File: src/rtl/div_pkg.sv
// Shared types and constants for the divide functional unit front end.
// Holds the op encoding, controller states and special-case results.
package div_pkg;

    localparam int DIV_W = 32;

    typedef enum logic [1:0] {
        DIV  = 2'd0,
        DIVU = 2'd1,
        REM  = 2'd2,
        REMU = 2'd3
    } div_op_e;

    typedef enum logic [2:0] {
        S_IDLE   = 3'd0,
        S_LAUNCH = 3'd1,
        S_WAIT   = 3'd2,
        S_DRAIN  = 3'd3,
        S_BCAST  = 3'd4
    } div_fu_state_e;

    localparam logic [DIV_W-1:0] DIV_ZERO_QUOT    = '1;
    localparam logic [DIV_W-1:0] DIV_OVF_DIVIDEND = 32'h8000_0000;

    function automatic logic op_is_signed(input div_op_e op);
        return (op == DIV) || (op == REM);
    endfunction

    function automatic logic op_is_rem(input div_op_e op);
        return (op == REM) || (op == REMU);
    endfunction

endpackage

File: src/rtl/div_special_case.sv
// Detects divide-by-zero and signed overflow for RV32M divide ops.
// Produces the architectural result so the divider need not run.
module div_special_case
    import div_pkg::*;
#(
    parameter int data_width_p = 32
) (
    input  div_op_e                 i_op,
    input  logic [data_width_p-1:0] i_a,
    input  logic [data_width_p-1:0] i_b,
    output logic                    o_is_special,
    output logic [data_width_p-1:0] o_result
);

    logic w_zero;
    logic w_ovf;
    logic w_rem;

    assign w_zero = (i_b == '0);
    assign w_ovf  = op_is_signed(i_op)
                  && (i_a == DIV_OVF_DIVIDEND)
                  && (i_b == '1);
    assign w_rem  = op_is_rem(i_op);

    assign o_is_special = w_zero | w_ovf;

    always_comb begin
        o_result = '0;
        unique case (1'b1)
            w_zero & ~w_rem: o_result = DIV_ZERO_QUOT;
            w_zero &  w_rem: o_result = i_a;
            w_ovf  & ~w_rem: o_result = DIV_OVF_DIVIDEND;
            default:         o_result = '0;
        endcase
    end

endmodule

File: src/rtl/div_fu_ctrl.sv
// Divide FU controller: issue, special-case bypass, nrd_div handshake,
// flush draining and CDB broadcast for one in-flight RV32M divide op.
module div_fu_ctrl
    import div_pkg::*;
#(
    parameter int data_width_p = 32,
    parameter int tag_width_p  = 6
) (
    input  logic                    clk_i,
    input  logic                    reset_i,
    input  logic                    issue_v_i,
    output logic                    issue_ready_o,
    input  logic [1:0]              issue_op_i,
    input  logic [data_width_p-1:0] issue_a_i,
    input  logic [data_width_p-1:0] issue_b_i,
    input  logic [tag_width_p-1:0]  issue_tag_i,
    input  logic                    flush_i,
    output logic                    div_v_o,
    input  logic                    div_ready_i,
    output logic                    div_signed_o,
    output logic [data_width_p-1:0] div_a_o,
    output logic [data_width_p-1:0] div_b_o,
    input  logic                    div_v_i,
    input  logic [data_width_p-1:0] div_quot_i,
    input  logic [data_width_p-1:0] div_rem_i,
    output logic                    div_yumi_o,
    output logic                    cdb_req_o,
    input  logic                    cdb_gnt_i,
    output logic [tag_width_p-1:0]  cdb_tag_o,
    output logic [data_width_p-1:0] cdb_data_o
);

    div_fu_state_e             r_state;
    div_fu_state_e             w_state_n;
    div_op_e                   r_op;
    logic [data_width_p-1:0]   r_a;
    logic [data_width_p-1:0]   r_b;
    logic [tag_width_p-1:0]    r_tag;
    logic [data_width_p-1:0]   r_result;

    div_op_e                   w_issue_op;
    logic                      w_accept;
    logic                      w_special;
    logic [data_width_p-1:0]   w_special_res;
    logic                      w_capture;

    assign w_issue_op = div_op_e'(issue_op_i);

    div_special_case #(
        .data_width_p(data_width_p)
    ) u_special (
        .i_op         (w_issue_op),
        .i_a          (issue_a_i),
        .i_b          (issue_b_i),
        .o_is_special (w_special),
        .o_result     (w_special_res)
    );

    assign issue_ready_o = (r_state == S_IDLE) & ~flush_i;
    assign w_accept      = issue_v_i & issue_ready_o;

    assign div_v_o      = (r_state == S_LAUNCH) & ~flush_i;
    assign div_signed_o = op_is_signed(r_op);
    assign div_a_o      = r_a;
    assign div_b_o      = r_b;

    // A flush in S_WAIT leaves the result pending; S_DRAIN consumes it.
    assign w_capture  = (r_state == S_WAIT) & div_v_i & ~flush_i;
    assign div_yumi_o = w_capture
                      | ((r_state == S_DRAIN) & div_v_i);

    assign cdb_req_o  = (r_state == S_BCAST) & ~flush_i;
    assign cdb_tag_o  = r_tag;
    assign cdb_data_o = r_result;

    always_comb begin
        w_state_n = r_state;
        unique case (r_state)
            S_IDLE: begin
                if (w_accept) begin
                    w_state_n = w_special ? S_BCAST : S_LAUNCH;
                end
            end
            S_LAUNCH: begin
                if (flush_i) begin
                    w_state_n = S_IDLE;
                end else if (div_ready_i) begin
                    w_state_n = S_WAIT;
                end
            end
            S_WAIT: begin
                if (flush_i) begin
                    w_state_n = S_DRAIN;
                end else if (div_v_i) begin
                    w_state_n = S_BCAST;
                end
            end
            S_DRAIN: begin
                if (div_v_i) begin
                    w_state_n = S_IDLE;
                end
            end
            S_BCAST: begin
                if (flush_i || cdb_gnt_i) begin
                    w_state_n = S_IDLE;
                end
            end
            default: w_state_n = S_IDLE;
        endcase
    end

    always_ff @(posedge clk_i or negedge reset_i) begin
        if (!reset_i) begin
            r_state  <= S_IDLE;
            r_op     <= DIV;
            r_a      <= '0;
            r_b      <= '0;
            r_tag    <= '0;
            r_result <= '0;
        end else begin
            r_state <= w_state_n;
            if (w_accept) begin
                r_op  <= w_issue_op;
                r_a   <= issue_a_i;
                r_b   <= issue_b_i;
                r_tag <= issue_tag_i;
                if (w_special) begin
                    r_result <= w_special_res;
                end
            end
            if (w_capture) begin
                r_result <= op_is_rem(r_op) ? div_rem_i : div_quot_i;
            end
        end
    end

endmodule

File: config.mk
export PLATFORM = asap7
export DESIGN_NAME = div_fu_ctrl
export DESIGN_NICKNAME = d
export VERILOG_FILES = /design/src/rtl/div_pkg.sv /design/src/rtl/div_special_case.sv /design/src/rtl/div_fu_ctrl.sv
export SDC_FILE = /design/constraint.sdc
export NUM_CORES = 1
export LEC_CHECK = 0
export BUFFER_PORTS_ARGS = -buffer_cell BUFx2_ASAP7_75t_R
export CAP_MARGIN = 20
export CORE_MARGIN = 0.5
export CORE_UTILIZATION = 52
export CORNER = BC
export DETAILED_ROUTE_END_ITERATION = 8
export GPL_TIMING_DRIVEN = 0
export PLACE_DENSITY = 0.87
export RECOVER_POWER = 25
export SLEW_MARGIN = 20
export SYNTH_ARGS = -nofsm -noshare
export SYNTH_HDL_FRONTEND = slang
export SYNTH_SLANG_ARGS = --single-unit
File: constraint.sdc
# times in ps, capacitances in fF
create_clock -name clk_i -period 210 [get_ports clk_i]
set_input_delay 10.5 -clock clk_i [delete_from_list [all_inputs] [get_ports clk_i]]
set_output_delay 10.5 -clock clk_i [all_outputs]
set_load 2 [all_outputs]
==> metrics, run 1 <==
Slew HR 46.38%; Initial Utilization 52.64%; WL per Instance 2.055 um; register bit total from synthesis 107; sequential-to-total area share from yosys stat 44.02%; first-pass GRT wire length 4516 um; die width 14.31 um; largest net degree at the start of global routing 50; ANT nets after route 0; GR Overflow Total 0; CP max-delay cell DFFASRHQNx1; dpl hpwl 1922 um; TritonRoute pass-1 iters 4; IO buf count 248; Detailed Route WL 3095 um; worst skew pair latency 51 ps; nets@finish 1,546; final hold viol count 0; CP cell instances BUFx3 > AND3x1 > AND2x2 > NAND2x2 > NOR2x2 > BUFx4f > OR3x1 > AOI21x1; maximum clock rate 4804 MHz; register area 40.56 sq um; I/O Pins 250; Finished Core Util 81.02%; post-synth top area share 44.02%; GPL Wtd Cong 0.6069; max-slew violation count 0; 1st-iter DRT viols 216; Placement Rows 49; Leak 77.40 nW; Worst Hold Class in2reg; Root Driver BUFx4; PD cells 28,580 nW/um^2; CP max FO 10; total power 4.053 mW; Worst-Margin Slew 171.6 ps; vias in the first global route 9,349; number of CTS-inserted buffers 9; GR Util All Layers 17.25%; Netlist Area Pre-Place 92.15 sq um; Area Overhead vs Synth 53.89%; post-synth top area cell DFFASRHQNx1; Worst path max stage delay 42 ps; Die Y 14.31 um; status completed; CP Class reg2reg; Multi-input gate area 40.68 sq um; Setup crit end kind flop; Worst EP arrival 246 ps; Netlist cell types 25; Final Skew 3.065 ps; share of layout cells above drive strength 1 53.05%; Final Setup Violations 0; startpoint types flop; Core Area 175.0 sq um; number of diodes 0; worst vdd ir 8.067 mV; Die ar. 204.8 sq um; period utilization 99.13%; top post-synthesis cells by area DFFASRHQNx1, AO21x1, INVx1; Max Cap Viol 0; cells after synthesis 750; CTS H-tree lvls 3; YS warnings 1; CTS max path bufs 2; Data required, critical path 248 ps; vias 10,110; Final min period 208.2 ps; Reg clk slew, reported paths 23 ps; drc violations 0; TritonCTS clock tree done; Mean Syn Cell Area 0.1229 sq um; Fillers 707; routed vias/inst 6.715; Sink Count 107
[flip-flops by register name, indices dropped and copies added (netlist names)]
register / flops
r_state: 3
r_op: 2
cdb_data_o: 32
cdb_tag_o: 6
div_b_o: 32
div_a_o: 32
[area by class of cell]
type	instances	area share, %
clock buffers	10	0.8123
well taps	98	2.015
inverters	177	5.470
plain buffers	46	2.663
tie cells	107	3.300
clock inverters	6	0.8842
flip-flops and latches	107	28.60
repair buffers	536	27.57
multi-input cells	419	28.69
[where the power goes]
part	total (mW)	leakage, nW	switching [mW]	internal, mW
Sequential	1.44	12.5	0.157	1.28
Clock	0.453	1.42	0.292	0.161
Combinational	2.16	63.5	1.12	1.04
[stage by stage]
| stage | hold WS [ps] | instance area [sq um] | TNS [ps] | setup WS [ps] | std cells |
|---|---|---|---|---|---|
| global placement | 28.34 | 117.7 | -81.11 | -2.831 | 1202 |
| detailed placement | 14.66 | 118.4 | -175.6 | -4.059 | 1204 |
| global route | 1.312 | 141.8 | -62.18 | -2.779 | 1506 |
| floorplan | -6.404 | 96.78 | 0 | 10.89 | 856 |
| finish | 2.205 | 141.8 | 0 | 1.823 | 1506 |
| CTS | -16.90 | 138.9 | -0.7652 | -0.7652 | 1466 |
[cell families (layout without fill, tap and decap cells)]
logic type / Yosys count / in the layout / synth area share, %
buf+inv: 223 / 775 / 12.06
simple gates: 213 / 213 / 21.47
other cells: 1 / 107 / 0.04747
compound gates: 206 / 206 / 22.41
flops: 107 / 107 / 44.02
[Yosys cell counts]
| master | number |
|---|---|
| AOI211x1 | 1 |
| AND2x2 | 74 |
| DFFASRHQNx1 | 107 |
| OR4x1 | 15 |
| AOI21x1 | 31 |
| TIEHIx1 | 1 |
| OA21x2 | 34 |
| BUFx3 | 1 |
| OR5x1 | 11 |
| OAI21x1 | 1 |
| OR4x2 | 2 |
| OA211x2 | 34 |
| AND4x1 | 13 |
| AND3x1 | 9 |
| INVx1 | 177 |
| NAND2x1 | 39 |
| AOI22x1 | 1 |
| NOR2x2 | 1 |
| NOR2x1 | 9 |
| AND5x1 | 8 |
| OR3x1 | 31 |
| AO21x1 | 103 |
| OAI22x1 | 1 |
| BUFx2 | 45 |
| NAND3x1 | 1 |
[metal layers]
| metal | share of wire [%] | wire length, um | global-route usage [%] |
|---|---|---|---|
| M7 | 0 | 0 | 0 |
| M6 | 0 | 0 | 0 |
| M5 | 4.7 | 146 | 5.817 |
| M4 | 16 | 496 | 5.225 |
| M3 | 52 | 1603 | 36.89 |
| M2 | 27 | 848 | 36.26 |
[worst paths after layout]
kind                            slack, ps              to      startpoint  cells after the start
worst max-delay path                    2  cdb_data_o[23]      r_state[0]                      8
worst min-delay path                    2     div_b_o[20]   issue_b_i[20]                      4
worst max register to register          2  cdb_data_o[23]      r_state[0]                      8
worst min register to register         46  cdb_data_o[31]  cdb_data_o[31]                      1
max in group asynchronous             102   cdb_data_o[6]         reset_i                      6
min in group asynchronous               4    cdb_tag_o[3]         reset_i                      5
[cells in the final DEF (no fill, tap or decap)]
cell type / count
OA211x2: 34
AND5x1: 7
BUFx4f: 3
NAND2x2: 1
INVx1: 176
OR5x1: 11
AOI21x1: 31
BUFx2: 562
AND2x2: 74
OA21x2: 34
TIEHIx1: 107
AND5x2: 1
AND4x1: 13
NOR2x2: 1
OAI22x1: 1
BUFx6f: 1
INVx2: 1
AOI211x1: 1
NAND2x1: 38
OR4x1: 15
CKINVDCx5p33: 3
INVx5: 2
AND3x1: 8
DFFASRHQNx1: 107
NAND3x1: 1
BUFx4: 9
AO21x1: 103
AND3x2: 1
BUFx3: 16
OR3x1: 31
OAI21x1: 1
AOI22x1: 1
BUFx12: 1
NOR2x1: 9
OR4x2: 2
INVx4: 1
[repair_timing]
| item | 4_1_cts | 5_1_grt |
|---|---|---|
| pin swaps | 0 | 1 |
| setup endpoints to repair | 101 | 106 |
| gates resized for setup | 7 | 19 |
| endpoints found under the hold margin | 214 | 22 |
| setup buffers | 0 | 1 |
| hold buffers | 246 | 39 |
[critical path, delay by kind of cell (launching register included)]
kind,cells,cell delay [ps]
AO/OA/AOI/OAI,1,9
buffers and inverters,2,42
flip-flops,1,42
AND/OR/NAND/NOR,5,98
Power figures use the tool's default switching activity.
==> inputs of run 2 (changes only) <==
==> constraint.sdc (replaced) <==
# times in ps, capacitances in fF
create_clock -name clk_i -period 200 [get_ports clk_i]
set_input_delay 10 -clock clk_i [delete_from_list [all_inputs] [get_ports clk_i]]
set_output_delay 10 -clock clk_i [all_outputs]
set_load 2 [all_outputs]
==> metrics, run 2 (same netlist as run 1, synthesis figures left out) <==
Core Area 175.0 sq um; ANT nets after route 0; final hold viol count 0; maximum clock rate 4926 MHz; commonest non-fill, non-tap cells in the layout BUFx2, INVx1, DFFASRHQNx1, TIEHIx1, AO21x1; violated checks setup timing; cell count after placement 1,204; Area Overhead vs Synth 55.11%; vias 10,220; WL per Instance 2.077 um; Worst EP arrival 241 ps; Detailed Route WL 3147 um; worst r2r src r_state[0]; drc violations 0; Worst Hold Class in2async; reg-to-reg setup timing slack -3 ps; PD cells 30,080 nW/um^2; TritonCTS clock tree done; Data required, critical path 238 ps; status complete, but fails checks; max-slew violation count 0; Design Area, Final 142.9 sq um; Crit path max-delay family simple AND/OR/NAND/NOR gates; total power 4.299 mW; dpl cell area 118.4 sq um; 1st-iter DRT viols 255; TritonRoute pass-1 iters 6; Worst path max stage delay 42 ps; IO buf count 248; number of CTS-inserted buffers 9; Final Setup Violations 16; nets@finish 1,555; routed vias/inst 6.745; Max Cap Viol 0; largest net degree at the start of global routing 50; number of diodes 0; Die Y 14.31 um; worst vdd ir 8.782 mV; Root Driver BUFx4; CP max-delay cell DFFASRHQNx1; Buf+Inv Stages, Crit Path 2; Final min period 203.0 ps; GR Util All Layers 17.22%; startpoint types flop; I/O Pins 250; RR Endpoint cdb_data_o[3]; share of layout cells above drive strength 1 53.42%; GR Overflow Total 0; worst skew pair latency 52 ps; dpl hpwl 1922 um; Placement Rows 49; vias in the first global route 9,363; Slew HR 42.60%; Sink Count 107; most common cell after layout, fill and taps aside BUFx2; Reg clk slew, reported paths 27 ps; die width 14.31 um; GPL Wtd Cong 0.6069; Worst-Margin Slew 183.7 ps; CP cell instances BUFx3 > AND3x2 > AND2x4 > NAND2x2 > NOR2x2 > BUFx6f > OR3x1 > AOI21x1; Final Skew 4.024 ps; CP max FO 10; final worst-path setup slack -3.013 ps; CTS max path bufs 2; first-pass GRT wire length 4518 um; CTS H-tree lvls 3; CP Class reg2reg; r2r worst-path depth 8; Die ar. 204.8 sq um; Initial Utilization 52.64%; period utilization 101.5%; Leak 78.66 nW; RSZ-0062 raised after global routing yes; Setup crit end kind flop; Non-Filler Instances 1,515
[run 2: power breakdown]
group          total, mW  switching [mW]  internal [mW]
sequential          1.51           0.166           1.35
combinational       2.31            1.19           1.12
clock              0.480           0.310          0.170
total               4.30            1.66           2.63
[run 2: worst max path at each step]
stage | end | slack, ps | startpoint | depth (start not counted)
global placement | cdb_data_o[31] | -13 | r_state[0] | 7
CTS | cdb_data_o[31] | -1 | r_state[0] | 7
finish | cdb_data_o[3] | -3 | r_state[0] | 8
global route | cdb_data_o[3] | -7 | r_state[1] | 7
floorplan | cdb_data_o[0] | 0.9 | r_state[0] | 8
detailed placement | div_a_o[28] | -14 | r_state[0] | 7
[run 2: stage by stage]
| stage | utilization [%] | setup WS [ps] | hold WS [ps] | TNS (ps) |
|---|---|---|---|---|
| finish | 81.66 | -3.013 | 1.493 | -14.89 |
| global route | 81.66 | -7.154 | 0.4886 | -138.7 |
| CTS | 79.74 | -1.001 | -17.55 | -2.921 |
| detailed placement | 67.63 | -14.06 | 14.16 | -1182 |
| global placement | 67.26 | -12.83 | 27.84 | -1082 |
| floorplan | - | 0.8858 | -6.904 | 0 |
[run 2: area by class of cell]
cell class              count  area, sq um
multi-input cells         419        40.85
flip-flops and latches    107        40.56
repair buffers            545        39.89
fillers                   710        32.11
inverters                 177        7.757
tie cells                 107        4.680
plain buffers              46        3.922
well taps                  98        2.858
clock inverters             6        1.254
clock buffers              10        1.152
[run 2: layer usage]
layer  up-vias  global-route usage [%]  wire, um
M7           -                       0         0
M6           0                       0         0
M5           0                   6.594       173
M4         228                   5.072       493
M3        1204                   35.98      1608
M2        5140                   36.65       872
M1        3647                       -         -
[run 2: what timing repair did]
item	in CTS	in global routing
endpoints found under the setup margin	105	106
pin swaps	2	2
hold endpoints to repair	214	23
resized for setup	29	7
cloned	0	1
hold buffers	246	42
setup buffers	1	5
[run 2: worst min-delay path: stages]
cell and delay (ps):
BUFx2 10, BUFx2 11, BUFx2 11, BUFx2 11
BUFx2 26
==> inputs of run 3 (changes only) <==
--- a/config.mk
+++ b/config.mk
@@ -5,14 +5,14 @@
 export SDC_FILE = /design/constraint.sdc
 export NUM_CORES = 1
 export LEC_CHECK = 0
-export BUFFER_PORTS_ARGS = -buffer_cell BUFx2_ASAP7_75t_R
+export BUFFER_PORTS_ARGS = -buffer_cell BUFx4_ASAP7_75t_R
 export CAP_MARGIN = 20
 export CORE_MARGIN = 0.5
-export CORE_UTILIZATION = 52
+export CORE_UTILIZATION = 40
 export CORNER = BC
 export DETAILED_ROUTE_END_ITERATION = 8
 export GPL_TIMING_DRIVEN = 0
-export PLACE_DENSITY = 0.87
+export PLACE_DENSITY = 0.72
 export RECOVER_POWER = 25
 export SLEW_MARGIN = 20
 export SYNTH_ARGS = -nofsm -noshare
==> metrics, run 3 (same netlist as run 1, synthesis figures left out) <==
status complete, but fails checks; violated checks setup timing; Area Overhead vs Synth 62.36%; Leak 86.64 nW; startpoint types flop; number of CTS-inserted buffers 9; hold_sp div_rem_i[12]; final worst-path setup slack -4.144 ps; GR Util All Layers 13.34%; GR Overflow Total 0; 1st-iter DRT viols 170; Design Area, Final 149.6 sq um; PD cells 30,110 nW/um^2; Max Cap Viol 0; Finished Core Util 65.44%; CP cell instances AND3x2 > AND3x4 > NAND3x1 > OR4x1 > OA211x2 > AOI211x1; I/O Pins 250; routed vias/inst 6.286; Buf+Inv Stages, Crit Path 0; Worst path max stage delay 57 ps; dpl cell area 125.4 sq um; Die ar. 261.7 sq um; drc violations 0; Initial Utilization 40.31%; maximum clock rate 4899 MHz; CP Class reg2reg; final hold viol count 0; Core Area 228.6 sq um; WL per Instance 1.963 um; vias in the first global route 8,858; die width 16.18 um; Setup crit end kind flop; Placement Rows 56; period utilization 102.1%; TritonRoute pass-1 iters 4; vias 9,492; Multi-input gate area 40.85 sq um; CTS H-tree lvls 3; ANT nets after route 0; first-pass GRT wire length 4470 um; CP max-delay cell DFFASRHQNx1; worst r2r src r_state[1]; WHS 0.9331 ps; max-slew violation count 0; cell count after placement 1,216; register area 40.56 sq um; Reg clk slew, reported paths 26 ps; Final Setup Violations 1; TritonCTS clock tree done; IO buf count 248; dpl hpwl 2014 um; Worst-Margin Slew 220.6 ps; largest net degree at the start of global routing 108; Post-Place Worst Slack -16.60 ps; CP max FO 5; Root Driver BUFx4; Final min period 204.1 ps; worst skew pair latency 53 ps; nets@finish 1,536; worst vdd ir 8.324 mV; worst setup path start r_state[1]; Non-Filler Instances 1,510; Worst EP arrival 242 ps; Data required, critical path 238 ps; Sink Count 107; CTS max path bufs 2; RSZ-0062 raised after global routing yes; most common cell after layout, fill and taps aside BUFx2; GPL Wtd Cong 0.5678; Final Skew 6.006 ps; Detailed Route WL 2964 um; number of diodes 0; Slew HR 31.07%; share of layout cells above drive strength 1 52.86%; Worst Hold Class in2reg; Fillers 1,148; Die Y 16.18 um; commonest non-fill, non-tap cells in the layout BUFx2, BUFx4, INVx1, DFFASRHQNx1, TIEHIx1; Crit path max-delay family simple AND/OR/NAND/NOR gates
run 3: area by class of cell:
class                   count  share of cell area, %
repair buffers            526                  30.73
clock inverters             7                 0.9356
clock buffers               9                 0.6140
plain buffers              46                  2.797
well taps                 112                  2.183
flip-flops and latches    107                  27.11
inverters                 177                  5.194
multi-input cells         419                  27.31
tie cells                 107                  3.128
run 3: worst reg2reg max path: stages (launching register included):
cell and delay [ps]:
DFFASRHQNx1 57, AND3x2 30, AND3x4 24, NAND3x1 8, OR4x1 28, OA211x2 33, AOI211x1 12
run 3: through the flow:
| stage | TNS, ps | power, mW |
|---|---|---|
| 2_1_floorplan | 0 | 2.895 |
| 6_report | -4.144 | 4.505 |
| 3_3_place_gp | -1417 | 3.849 |
| 4_1_cts | -4.704 | 4.458 |
| 5_1_grt | -118.7 | 4.645 |
| 3_5_place_dp | -1460 | 3.865 |
run 3: final timing paths:
check | to | slack [ps] | cells past startpoint
max | cdb_data_o[31] | -4 | 6
min | cdb_data_o[12] | 0.9 | 5
max reg2reg | cdb_data_o[31] | -4 | 6
min reg2reg | cdb_data_o[31] | 45 | 1
max in group asynchronous | r_state[0] | 43 | 7
min in group asynchronous | div_b_o[1] | 7 | 6
run 3: repair_timing:
item	4_1_cts	5_1_grt
resized for setup	22	30
setup endpoints to repair	106	105
pin swaps	0	3
hold buffers	249	21
setup buffers	2	3
hold endpoints to repair	124	75
gates cloned	0	1
run 3: per-layer routing:
layer  share of wire, %  global-route usage (%)  wire (um)
M4                   12                   4.115        357
M7                    0                       0          0
M6                    0                       0          0
M3                   50                   27.72       1477
M2                   35                   30.14       1027
M5                  3.4                   3.345        102
run 3: report_power, final:
part	leakage, nW	total (mW)	internal [mW]	switching (mW)
Clock	1.35	0.467	0.144	0.323
Sequential	12.5	1.50	1.35	0.157
Combinational	72.8	2.54	1.39	1.14
Total	86.6	4.51	2.88	1.62
